[src/rtl/instr_fetch_unit.sv]
// instr_fetch_unit: fetch front end that reads the synchronous program ROM, assembles
// 1- or 2-byte instructions and hands them to execute over a valid/ready handshake.
// Ports:
//   clk, reset                 rising-edge clock, synchronous active-high reset
//   rom_address / rom_data     ROM address (always the PC) and ROM data (one-cycle latency)
//   ir_opcode/operand/pc       issued instruction, operand 8'h00 for 1-byte instructions
//   ir_valid / ir_ready        issue handshake
//   ir_illegal                 issued opcode is undefined (trap build only, else 0)
//   redirect_en/redirect_addr  branch redirect from execute
//   fetch_fault                sticky fault, left only through reset
// Optional feature macro: FETCH_ILLEGAL_TRAP_EN (undefined opcodes trap into the fault state).
module instr_fetch_unit #(
    parameter logic [7:0] RESET_PC  = 8'h00,
    parameter int          ROM_DEPTH = 128
) (
    input  logic       clk,
    input  logic       reset,
    output logic [7:0] rom_address,
    input  logic [7:0] rom_data,
    output logic [7:0] ir_opcode,
    output logic [7:0] ir_operand,
    output logic [7:0] ir_pc,
    output logic       ir_valid,
    input  logic       ir_ready,
    output logic       ir_illegal,
    input  logic       redirect_en,
    input  logic [7:0] redirect_addr,
    output logic       fetch_fault
);
    typedef enum logic [2:0] {FETCH_OP, CAPT_OP, FETCH_ARG, CAPT_ARG, ISSUE, FAULT} state_t;

    // one extra bit so a depth of 256 still compares correctly
    localparam logic [8:0] DEPTH = 9'(ROM_DEPTH);

    state_t     state_q, state_d;
    logic [7:0] pc_q, pc_d;
    logic [7:0] opcode_q, opcode_d;
    logic [7:0] operand_q, operand_d;
    logic [7:0] ir_pc_q, ir_pc_d;
    logic       pc_oob, handshake, trap, redirect;

    function automatic logic is_two_byte(input logic [7:0] op);
        return (op inside {8'h86, 8'h87, 8'h88, 8'h89, 8'h96, 8'h97}) || (op >= 8'h20 && op <= 8'h28);
    endfunction

    assign pc_oob    = {1'b0, pc_q} >= DEPTH;
    assign handshake = ir_valid && ir_ready;

`ifdef FETCH_ILLEGAL_TRAP_EN
    assign ir_illegal = ir_valid && !is_two_byte(opcode_q) && !(opcode_q >= 8'h42 && opcode_q <= 8'h4C);
`else
    assign ir_illegal = 1'b0;
`endif

    // an illegal instruction being consumed traps even if a redirect arrives with it
    assign trap     = handshake && ir_illegal;
    assign redirect = redirect_en && state_q != FAULT && !trap;

    always_ff @(posedge clk) begin
        if (reset) state_q <= FETCH_OP;
        else       state_q <= state_d;
    end

    always_comb begin
        state_d = state_q;
        case (state_q)
            FETCH_OP:  state_d = pc_oob ? FAULT : CAPT_OP;
            CAPT_OP:   state_d = is_two_byte(rom_data) ? FETCH_ARG : ISSUE;
            FETCH_ARG: state_d = pc_oob ? FAULT : CAPT_ARG;
            CAPT_ARG:  state_d = ISSUE;
            ISSUE:     state_d = !handshake ? ISSUE : (trap ? FAULT : FETCH_OP);
            FAULT:     state_d = FAULT;
            default:   state_d = FETCH_OP;
        endcase
        if (redirect) state_d = FETCH_OP;
    end

    always_comb begin
        ir_valid    = state_q == ISSUE;
        fetch_fault = state_q == FAULT;
    end

    // the PC advances past each byte as it is captured, so in ISSUE it already
    // points at the next instruction and holds there under backpressure
    always_comb begin
        pc_d      = pc_q;
        opcode_d  = opcode_q;
        operand_d = operand_q;
        ir_pc_d   = ir_pc_q;
        if (state_q == CAPT_OP) begin
            opcode_d  = rom_data;
            operand_d = 8'h00;
            ir_pc_d   = pc_q;
            pc_d      = pc_q + 8'd1;
        end
        if (state_q == CAPT_ARG) begin
            operand_d = rom_data;
            pc_d      = pc_q + 8'd1;
        end
        if (redirect) pc_d = redirect_addr;
    end

    always_ff @(posedge clk) begin
        if (reset) begin
            pc_q      <= RESET_PC;
            opcode_q  <= 8'h00;
            operand_q <= 8'h00;
            ir_pc_q   <= 8'h00;
        end else begin
            pc_q      <= pc_d;
            opcode_q  <= opcode_d;
            operand_q <= operand_d;
            ir_pc_q   <= ir_pc_d;
        end
    end

    assign rom_address = pc_q;
    assign ir_opcode   = opcode_q;
    assign ir_operand  = operand_q;
    assign ir_pc       = ir_pc_q;
endmodule

[config.mk]
export PLATFORM = ihp-sg13g2
export DESIGN_NAME = instr_fetch_unit
export DESIGN_NICKNAME = d
export VERILOG_FILES = /design/src/rtl/instr_fetch_unit.sv
export SDC_FILE = /design/constraint.sdc
export NUM_CORES = 1
export LEC_CHECK = 0
export BUFFER_PORTS_ARGS = -buffer_cell sg13g2_buf_2
export CAP_MARGIN = 20
export CORE_MARGIN = 25
export CORE_UTILIZATION = 47
export DETAILED_ROUTE_END_ITERATION = 6
export PLACE_DENSITY = 0.81
export SLEW_MARGIN = 25
export SYNTH_ARGS = -nofsm -noshare
export SYNTH_HDL_FRONTEND = slang
export SYNTH_SLANG_ARGS = --single-unit
[constraint.sdc]
create_clock -name clk -period 2.9 [get_ports clk]
set_input_delay 0 -clock clk [delete_from_list [all_inputs] [get_ports clk]]
set_output_delay 0 -clock clk [all_outputs]
set_load 0.1 [all_outputs]
# After elaboration in Yosys (flattened, before gate mapping)
# Cells that the tools add are included.
op_classes:
  muxes: 10
  shifts: 0
  eq_ne: 12
  n_div: 0
  n_reduce_logical: 9
  multipliers: 0
  add_sub_neg: 1
  bitwise_logic: 0
  order_cmp: 3
op_table:
  columns: ["op", "n"]
  rows:
  - ["== test 8 bit, second input constant", 6]
  - ["2-to-1 mux 8 bit", 5]
  - ["one-hot mux 3 bit (6 select lines)", 1]
  - ["2-to-1 mux 3 bit", 4]
  - ["adder 8 x 1 -> 8 bit, second input constant", 1]
  - [">= comparator 8 x 6 -> 1 bit, second input constant", 1]
  - [">= comparator 8 bit, second input constant", 1]
  - ["less-or-equal comparator 8 x 6 -> 1 bit, second input constant", 1]
  - ["== test 3 x 2 -> 1 bit, second input constant", 2]
  - ["== test 3 bit, second input constant", 2]
  - ["nonzero test 6 bit", 1]
  - ["== test 3 x 1 -> 1 bit, second input constant", 1]
  - ["logical AND 1 bit", 3]
  - ["zero test 3 bit", 1]
  - ["!= test 3 bit, second input constant", 1]
  - ["nonzero test 3 bit", 1]
  - ["nonzero test 2 bit", 1]
  - ["OR reduction 2 bit", 1]
  - ["logical OR 1 bit", 1]
totals:
  memories: 0
  mem_bits_ro: 0
  elab_cells: 40
  inputBits: 20
  ram_bits: 0
  register_bits: 35
  output_inout_bits: 35
  latch_bits: 0

# Longest topological paths before layout
# Gate-level depths: netlist (run 1).
logic_depth:
  ltp_word: 5
  mapped_depth: 6

# Worst setup path before layout (run 1)
# OpenSTA, ideal clock, no wires.
synth_path:
  path_kind: "reg-to-output"
  startpoint: "register state_q[1]"
  endpoint: "output ir_valid"
  stages_incl_launch_ff: 3
  arrival_ns: 1.286
  setup_slack_ns: 1.614
  n_path_buf: 1
  required_ns: 2.900
  cell_sequence: "dfrbpq_1 buf_1 nor3_1"
synth_between:
  elab_chain_cells: 1
synth_rtl:
  columns: ["element", "line", "source"]
  rows:
  - ["from (decl)", "35", "state_t state_q, state_d;"]
  - ["from (signal assigned)", "61", "else state_q <= state_d;"]
  - ["== test 3 bit", "79", "ir_valid = state_q == ISSUE;"]
  - ["to (decl)", "23", "output logic ir_valid,"]
# Every way passes these cells.

# Final worst setup path (run 1)
layout_path:
  startpoint: "register state_q[0]"
  endpoint: "register pc_q[4] (netlist: rom_address[4])"
layout_between:
  elab_chain_cells: 3
  elab_cells_between_ends: 7
  classes_between: "3 x eq/ne; 2 x mux; 2 x reduce/logical"
layout_rtl:
  columns: ["element", "line", "source"]
  rows:
  - ["== test 3 x 2 -> 1 bit or != test 3 bit (tied branches)", "96, 57", null]
  - ["2-to-1 mux 8 bit or logical AND 1 bit (tied branches)", "96, 57", null]
  - ["2-to-1 mux 8 bit or nonzero test 3 bit (tied branches)", null, null]
  - ["to (signal assigned)", "110", "pc_q <= pc_d;"]
  - ["to (decl)", "36", "logic [7:0] pc_q, pc_d;"]
# Parallel ways exist; a longest one is shown, timed or not.
# A chain may end at the register's enable or synchronous reset.

==> results.json, run 1 <==
{
  "antenna_cells": 0,
  "synthToLayoutAreaGrowth_pct": 32.9,
  "post-route-period-util_pct": 43.5,
  "synthesis.area_sq_mm": 0.00328,
  "dpl.hpwl_microns": 5590,
  "max_slew_margin_pct": 90.9,
  "final_antenna_net_count": 0,
  "drv_cap": 0,
  "clk_path_buf_depth": 2,
  "htreeDepth": 3,
  "ys.flop_type": "dfrbpq_1",
  "cts_tree": "built",
  "finalNonFillerCells": 321,
  "gp_congestion": 0.489,
  "numCtsBuffers": 9,
  "drc_errors": 0,
  "required_ns": 3.00,
  "grt_pass1_wl_microns": 10900,
  "synth_top_area_share_pct": 52.2,
  "synth_mux_area_share_pct": 0,
  "critPathCaptureType": "register",
  "fin_crit_ns": 1.26,
  "hold_viol": 0,
  "hold-path-cell-count": 3,
  "pin_count": 55,
  "gr-usage-metal4_pct": 0,
  "grt_overflow_total": 0,
  "ys_seq_elements": 35,
  "cp_slowest_stage_delay_ns": 0.21,
  "worst-path-buf-inv": 3,
  "path_max_fanout": 8,
  "worstRegToRegCells": 7,
  "yosysSeqAreaShare_pct": 52.2,
  "synthXorXnorAreaFrac_pct": 3.54,
  "leakage_nw": 160,
  "min_path_type": "in -> reg",
  "fillerInstances": 343,
  "die_w_microns": 134,
  "status": "completed",
  "r2r-end": "rom_address[4]$_SDFFE_PP0P_",
  "port-buffer-count": 53,
  "clock_latency_ns": 0.22,
  "num_rows": 21,
  "crit_type": "reg -> reg",
  "syn_inst": 199,
  "fp.dieH_microns": 134,
  "via_count": 1663,
  "grt_setup_unrepaired": "false",
  "crit_family": "buffers and inverters",
  "cp-start-kind": "register",
  "min_to": "rom_address[4]$_SDFFE_PP0P_",
  "worstPathArrival_ns": 1.36,
  "clk_pin_slew_ns": 0.04,
  "cts-root-buf": "buf_4",
  "drive_gt1_share_pct": 21.5,
  "yosysTopAreaCell": "dfrbpq_1",
  "fmax_mhz": 792,
  "wl_per_cell_microns": 22.0,
  "clock-sinks": 35,
  "holdWs_ns": 0.0188,
  "cts_resized": 0,
  "slowest_stage": "dfrbpq_1",
  "irDropWorstVdd_mv": 3.37,
  "grtUsageTotal_pct": 5.61,
  "post-synth-top-count-cell": "nand2_1",
  "critPathMostFrequentCell": "buf_1",
  "synth.distinct_cells": 32,
  "r2r_slack_ns": 1.64,
  "initial_core_util_pct": 49.8,
  "power_density_mw_per_mm2": 251,
  "clock_skew_ns": 0.00568,
  "worstMarginPinSlew_ns": 0.228,
  "busiest_layer": "Metal2",
  "drv_fanout": 0,
  "firstDrtPassIters": 4,
  "regArea_sq_mm": 0.00171,
  "min-delay-start": "redirect_addr[4]",
  "core_sq_mm": 0.00659,
  "crit_chain": "buf_1, nand3b_1, nand2_2, buf_1, buf_1, o21ai_1, a21oi_1",
  "setup_tns_ns": 0,
  "drt_wl_total_microns": 7070,
  "grt_max_degree": 9,
  "synth.avg_cell_area_sq_um": 16.5,
  "die-area_sq_mm": 0.0178,
  "synth_comb_area_leader": "simple AND/OR/NAND/NOR gates",
  "ys_top_cells_by_area": "dfrbpq_1 52%, nand2_1 9.9%, a21oi_1 9.7%",
  "synthTopCellsByCount": "45 x nand2_1, 35 x a21oi_1, 35 x dfrbpq_1",
  "maxSlewViolCount": 0,
  "grt_pass1_vias": 1719,
  "grtUsagemetal2_pct": 15.8,
  "synth-compound-area-share_pct": 13.8,
  "drt_iter0_drc": 135,
  "antenna_found_initial": 0,
  "use_metal3_pct": 7.60,
  "ys.warnings.count": 1,
  "finalSetupViolCount": 0,
  "synthSimpleGateAreaFrac_pct": 22.8,
  "taps": 0,
  "fin_nets": 338,
  "dp_cells": 290,
  "multi_input_area_sq_mm": 0.00132,
  "avgViaCountPerCell": 5.18,
  "timing.rr.start": "state_q[0]$_SDFF_PP0_",
  "cts_setup_buffers": 0
}
logic make-up (layout without fill, tap and decap cells):
family	count (synthesis)	in the layout
and+or+nand+nor	88	88
AOI/OAI and AO/OA	47	47
DFF	35	35
buffers and inverters	19	107
xor gates and xnor gates	8	8
other	2	36
timing repair:
action,in CTS,in global routing
hold buffers,16,1
endpoints found under the setup margin,0,0
endpoints found under the hold margin,24,1
worst max path at each step:
| stage | start | end | slack, ns | depth (start not counted) |
|---|---|---|---|---|
| 2_1_floorplan | state_q[1]$_SDFF_PP0_ | ir_valid | 1.61 | 2 |
| 3_3_place_gp | state_q[0]$_SDFF_PP0_ | rom_address[3]$_SDFFE_PP0P_ | 1.77 | 7 |
| 3_5_place_dp | state_q[0]$_SDFF_PP0_ | rom_address[4]$_SDFFE_PP0P_ | 1.69 | 7 |
| 4_1_cts | state_q[0]$_SDFF_PP0_ | rom_address[4]$_SDFFE_PP0P_ | 1.68 | 7 |
| 5_1_grt | state_q[0]$_SDFF_PP0_ | rom_address[4]$_SDFFE_PP0P_ | 1.54 | 7 |
| 6_report | state_q[0]$_SDFF_PP0_ | rom_address[4]$_SDFFE_PP0P_ | 1.64 | 7 |
flip-flops by register name (all words and copies together) (netlist names):
name	flops
ir_pc	8
rom_address	8
ir_opcode	8
state_q	3
ir_operand	8
cell type report:
cell class / instances / area share (%)
clock buffer: 9 / 2.99
inverter: 7 / 0.873
sequential: 35 / 39.3
clock inverter: 5 / 0.624
timing repair buffer: 86 / 20.0
multi-input combinational: 143 / 30.2
tie: 36 / 5.99
power by group:
group,switching [mW],internal [mW],total (mW)
registers,0.0118,0.677,0.689
logic,0.124,0.0516,0.176
clock network,0.113,0.119,0.232
worst reg2reg max path, stage by stage (launching register included):
cell      delay [ns]
dfrbpq_1        0.21
buf_1           0.16
nand3b_1        0.18
nand2_2         0.09
buf_1           0.14
buf_1           0.19
o21ai_1         0.11
a21oi_1         0.07
layer usage:
metal | wire length (microns) | vias up | part of all wire, %
Metal5 | 0 | - | 0
Metal1 | - | 903 | -
Metal3 | 2750 | 29 | 39
Metal4 | 121 | 0 | 1.7
Metal2 | 4200 | 731 | 59
stage by stage:
stage / instance area, sq um / power (mW) / setup slack (ns) / util, %
after global placement: 3930 / 0.854 / 1.77 / 59.6
after detailed placement: 3930 / 0.857 / 1.69 / 59.6
final: 4360 / 1.10 / 1.64 / 66.2
after global routing: 4360 / 1.13 / 1.54 / 66.2
after floorplan: 3530 / 0.825 / 1.61 / -
after CTS: 4350 / 1.10 / 1.68 / 66.0
placed cells by master, fill, tap and decap left out, drive strengths merged:
cell type / n
or4: 1
o21ai: 7
and2: 3
dlygate4sd3: 17
inv: 12
nor3: 8
nand3b: 2
nand3: 8
nor4: 2
tielo: 1
nand4: 2
nand2: 47
dfrbpq: 35
tiehi: 35
nand2b: 2
nor2: 6
a21o: 1
a221oi: 3
buf: 78
a21oi: 36
nor2b: 6
xor2: 2
or3: 1
xnor2: 6
No activity file was read; power rests on OpenSTA's default activity.
==> run 2: changes to the inputs <==
PLACE_DENSITY = 0.84   (was 0.81)
clock period = 1.1 ns   (was 2.9 ns; I/O delays follow)
==> run 2 against run 1 <==
  * Critical path depth fell by 3
  * Largest power group unchanged
  * Register-to-register slack worse by 1.5 ns
  * Global-route usage shrank 0.057 points
  * Largest cell class unchanged
  * Sequential share of layout area is 0.49 points lower
  * Sequential cell count is the same
  * Final area rose by 1.9%
  * Maximum frequency increased by 30%
  * Critical path type unchanged
  * Combinational power rose to 2.7 times the previous value
==> results.json, run 2 (same netlist as run 1, synthesis figures left out) <==
{
  "drt_iter0_drc": 156,
  "pin_count": 55,
  "wl_metal3_microns": 2800,
  "fin_crit_ns": 0.968,
  "drc_errors": 0,
  "critPathCaptureType": "register",
  "dp_cells": 292,
  "cts_setup_buffers": 0,
  "gp_congestion": 0.500,
  "min-delay-start": "ir_ready",
  "dpl.hpwl_microns": 5480,
  "cts-root-buf": "buf_4",
  "wl_per_cell_microns": 21.7,
  "path_max_fanout": 8,
  "antenna_found_initial": 0,
  "crit_type": "reg -> reg",
  "cp-start-kind": "register",
  "avgViaCountPerCell": 5.23,
  "grt_overflow_total": 0,
  "total_power_mw": 2.93,
  "clk_path_buf_depth": 2,
  "leakage_nw": 158,
  "taps": 0,
  "initial_core_util_pct": 49.8,
  "grt_pass1_vias": 1712,
  "worstMarginPinSlew_ns": 0.223,
  "firstDrtPassIters": 4,
  "htreeDepth": 3,
  "required_ns": 1.20,
  "maxSlewViolCount": 0,
  "finalSetupViolCount": 0,
  "drt_wl_total_microns": 7060,
  "fin_nets": 341,
  "drv_fanout": 0,
  "drive_gt1_share_pct": 24.2,
  "max_slew_margin_pct": 91.1,
  "core_sq_mm": 0.00659,
  "grtUsageTotal_pct": 5.56,
  "port-buffer-count": 53,
  "hold_viol": 0,
  "finalNonFillerCells": 326,
  "r2r-end": "rom_address[5]$_SDFFE_PP0P_",
  "layout_common_cells": "55 x buf_2, 45 x nand2_1, 35 x a21oi_1, 35 x tiehi, 29 x dfrbpq_1",
  "setup_tns_ns": 0,
  "timing.rr.start": "state_q[0]$_SDFF_PP0_",
  "clock_skew_ns": 0.00648,
  "final_antenna_net_count": 0,
  "numCtsBuffers": 9,
  "post-route-cell-area_sq_mm": 0.00445,
  "grt_setup_unrepaired": "false",
  "place_area_sq_mm": 0.00398,
  "wl_metal2_microns": 3990,
  "grt_pass1_wl_microns": 10800,
  "clk_pin_slew_ns": 0.04,
  "hold-path-cell-count": 4,
  "via_count": 1704,
  "min_path_type": "in -> reg",
  "die-area_sq_mm": 0.0178,
  "final_util_pct": 67.5,
  "status": "completed",
  "die_w_microns": 134,
  "clock-sinks": 35,
  "min_to": "state_q[2]$_SDFF_PP0_",
  "num_rows": 21,
  "grt_max_degree": 9,
  "r2r_slack_ns": 0.13,
  "fp.dieH_microns": 134,
  "irDropWorstVdd_mv": 4.80,
  "antenna_cells": 0,
  "layout_commonest_cell": "buf_2",
  "post-route-period-util_pct": 88.0,
  "cts_tree": "built",
  "fmax_mhz": 1030,
  "drv_cap": 0,
  "synthToLayoutAreaGrowth_pct": 35.4,
  "worstPathArrival_ns": 1.07,
  "power_density_mw_per_mm2": 658,
  "metal4WireLength_microns": 238,
  "clock_latency_ns": 0.22,
  "worstRegToRegCells": 4
}
-- run 2: worst max-delay path: stages, from the launching register on --
cell and delay, ns:
dfrbpq_1 0.24, nand2b_1 0.19, nor4_1 0.21, xnor2_1 0.13
a21oi_1 0.08
-- run 2: layout make-up --
| type | count | area, sq um |
|---|---|---|
| fill | 337 | 2140 |
| sequential | 35 | 1730 |
| multi-input combinational | 143 | 1320 |
| inverter | 7 | 38.1 |
| clock buffer | 11 | 145 |
| tie | 36 | 261 |
| clock inverter | 5 | 27.2 |
| timing repair buffer | 89 | 925 |
-- run 2: where the power goes --
group | total, mW | internal, mW | switching, mW
combinational | 0.470 | 0.145 | 0.325
clock | 0.632 | 0.333 | 0.299
sequential | 1.82 | 1.79 | 0.0342
total | 2.93 | 2.27 | 0.658
-- run 2: how the worst max path moves through the flow --
stage                     slack, ns                          end  cells after the start                         from
final                          0.13  rom_address[5]$_SDFFE_PP0P_                      4        state_q[0]$_SDFF_PP0_
after global routing           0.04    ir_opcode[1]$_SDFFE_PP0P_                      6        state_q[0]$_SDFF_PP0_
after CTS                      0.10    ir_opcode[5]$_SDFFE_PP0P_                      6        state_q[0]$_SDFF_PP0_
after detailed placement       0.11    ir_opcode[5]$_SDFFE_PP0P_                      6        state_q[0]$_SDFF_PP0_
after global placement         0.15  rom_address[7]$_SDFFE_PP0P_                      4        state_q[2]$_SDFF_PP0_
after floorplan                0.05  rom_address[7]$_SDFFE_PP0P_                      4  rom_address[6]$_SDFFE_PP0P_
-- run 2: through the flow --
step	hold WS, ns	setup WS, ns
finish	0.141	0.132
global route	0.170	0.0442
CTS	0.137	0.103
detailed placement	0.188	0.113
global placement	0.178	0.154
floorplan	0.0814	0.0475
-- run 2: repair_timing --
action                                 4_1_cts  5_1_grt
resized for setup                            0        2
setup endpoints to repair                    0        3
hold buffers                                18        0
endpoints found under the hold margin       26        0
-- run 2: per-layer routing --
metal / share of wire, % / GRT usage [%]
Metal2: 56 / 15.1
Metal3: 40 / 7.90
Metal4: 3.4 / 0.104
Metal5: 0.40 / 0
==> run 3: changes to the inputs <==
CAP_MARGIN = 15   (was 20)
SETUP_SLACK_MARGIN = 0.3   (was not set)
==> run 3 against run 2 <==
  * Global-route usage up 1.4 points
  * Worst setup slack worse by 0.11 ns
  * Count of clock-buffer cells in the layout unchanged
  * Largest cell class unchanged
  * Highest routed layer unchanged
==> results.json, run 3 (same netlist as run 1, synthesis figures left out) <==
{
  "metal4WireLength_microns": 1550,
  "hold_viol": 0,
  "wl_metal3_microns": 3880,
  "clock_skew_ns": 0.0158,
  "avgViaCountPerCell": 5.89,
  "die_w_microns": 134,
  "antenna_cells": 0,
  "die-area_sq_mm": 0.0178,
  "max_slew_margin_pct": 89.8,
  "regArea_sq_mm": 0.00173,
  "worstPathArrival_ns": 1.20,
  "hold-path-cell-count": 3,
  "dp_cells": 291,
  "finalSetupViolCount": 0,
  "holdWs_ns": 0.0198,
  "final_util_pct": 79.1,
  "drc_errors": 0,
  "multi_input_area_sq_mm": 0.00155,
  "leakage_nw": 134,
  "min_path_type": "in -> reg",
  "slowest_stage": "nand4_1",
  "fin_crit_ns": 1.08,
  "cts-root-buf": "buf_4",
  "dpl.hpwl_microns": 5420,
  "fillerInstances": 248,
  "p_switching_mw": 0.792,
  "htreeDepth": 3,
  "crit_chain": "nand4_1, buf_1, nor3_2, xnor2_1, a21oi_1",
  "power_density_mw_per_mm2": 604,
  "min-delay-start": "rom_data[7]",
  "min_to": "ir_operand[7]$_SDFFE_PP0P_",
  "r2r_slack_ns": 0.02,
  "fp.dieH_microns": 134,
  "worstMarginPinSlew_ns": 0.255,
  "swShare_pct": 25.1,
  "combPwrFrac_pct": 20.5,
  "fmax_mhz": 929,
  "drv_cap": 0,
  "maxSlewViolCount": 0,
  "cp-start-kind": "register",
  "clock_latency_ns": 0.24,
  "post-route-period-util_pct": 97.8,
  "setup_tns_ns": 0,
  "port-buffer-count": 53,
  "status": "completed",
  "grt_pass1_vias": 1956,
  "place_area_sq_mm": 0.00404,
  "path_max_fanout": 2,
  "layout_common_cells": "58 x buf_2, 36 x buf_1, 35 x tiehi",
  "initial_core_util_pct": 49.8,
  "grt_pass1_wl_microns": 13400,
  "clk_path_buf_depth": 2,
  "layout_commonest_cell": "buf_2",
  "required_ns": 1.22,
  "crit_type": "reg -> reg",
  "grt_setup_unrepaired": "true",
  "num_rows": 21,
  "power.internal_mw": 2.36,
  "drive_gt1_share_pct": 41.6,
  "worstRegToRegCells": 5,
  "clock-sinks": 35,
  "wl_metal2_microns": 5390,
  "critPathCaptureType": "register",
  "synthToLayoutAreaGrowth_pct": 58.8,
  "r2r-end": "rom_address[6]$_SDFFE_PP0P_",
  "gp_congestion": 0.497,
  "firstDrtPassIters": 4,
  "grt_overflow_total": 0,
  "via_count": 2138,
  "antenna_found_initial": 0,
  "drt_iter0_drc": 246,
  "cts_tree": "built",
  "top_layer": "Metal5",
  "post-route-cell-area_sq_mm": 0.00521,
  "drt_wl_total_microns": 10800,
  "core_sq_mm": 0.00659,
  "clockPowerShare_pct": 21.5,
  "wl_per_cell_microns": 29.9,
  "drv_fanout": 0,
  "final_antenna_net_count": 0,
  "timing.rr.start": "rom_address[4]$_SDFFE_PP0P_",
  "pin_count": 55,
  "fin_nets": 378,
  "seq_power_share_pct": 58.0,
  "cp_slowest_stage_delay_ns": 0.24,
  "irDropWorstVdd_mv": 3.30,
  "numCtsBuffers": 9,
  "clk_pin_slew_ns": 0.05,
  "grtUsageTotal_pct": 6.94,
  "taps": 0,
  "finalNonFillerCells": 363,
  "grt_max_degree": 9
}
-- run 3: cell types whose count changed in the layout (fill, tap and decap cells not counted), moves of 5 or more --
cell / previous run / this run
a21oi_1: 35 / 24
nand2_2: 2 / 27
buf_1: 17 / 36
dfrbpq_2: 6 / 11
dfrbpq_1: 29 / 24
nand2_1: 45 / 20
buf_8: 1 / 10
a21oi_2: 1 / 12
-- run 3: power by group through the flow --
stage	Combinational (mW)	Sequential [mW]	Clock (mW)
global route	0.674	1.83	0.734
global placement	0.432	1.84	0
finish	0.646	1.83	0.678
floorplan	0.196	2.00	0
detailed placement	0.436	1.85	0
CTS	0.552	1.82	0.657
-- run 3: timing repair --
| action | 4_1_cts | 5_1_grt |
|---|---|---|
| hold endpoints to repair | 23 | 0 |
| setup buffers | 31 | 7 |
| setup endpoints to repair | 36 | 41 |
| resized for setup | 33 | 44 |
| pin swaps | 31 | 20 |
| hold buffers | 18 | 0 |
-- run 3: worst max path at each step --
stage,startpoint,endpoint,depth (start not counted)
after global placement,state_q[0]$_SDFF_PP0_,ir_pc[5]$_SDFFE_PP0P_,6
after detailed placement,state_q[0]$_SDFF_PP0_,ir_pc[3]$_SDFFE_PP0P_,6
final,rom_address[4]$_SDFFE_PP0P_,rom_address[6]$_SDFFE_PP0P_,5
after CTS,state_q[1]$_SDFF_PP0_,state_q[0]$_SDFF_PP0_,7
after floorplan,rom_address[4]$_SDFFE_PP0P_,rom_address[7]$_SDFFE_PP0P_,4
after global routing,rom_address[4]$_SDFFE_PP0P_,rom_address[6]$_SDFFE_PP0P_,5
-- run 3: critical path, delay by kind of cell, from the launching register on --
kind / cells / cell delay (ns)
AOI/OAI and AO/OA: 1 / 0.08
xor gates and xnor gates: 1 / 0.14
buffers and inverters: 1 / 0.15
DFF: 1 / 0.21
and+or+nand+nor: 2 / 0.38
-- run 3: metrics by stage --
step                      worst slack, ns  total power, mW
after floorplan                    0.0995             2.19
after global placement              0.131             2.28
after detailed placement           0.0866             2.28
after CTS                           0.202             3.03
after global routing              0.00303             3.24
final                              0.0239             3.15
-- run 3: metal layers --
metal   global-route usage, %  vias up
Metal1                      -      988
Metal2                   19.5      981
Metal3                   9.08      166
Metal4                  0.440        3
Metal5                      0        -
-- run 3: area by class of cell --
| cell class | instances | share of cell area [%] |
|---|---|---|
| flip-flops and latches | 35 | 33.3 |
| multi-input cells | 143 | 29.7 |
| repair buffers | 126 | 27.8 |
| tie cells | 36 | 5.01 |
| clock buffers | 11 | 2.78 |
| inverters | 7 | 0.835 |
| clock inverters | 5 | 0.522 |
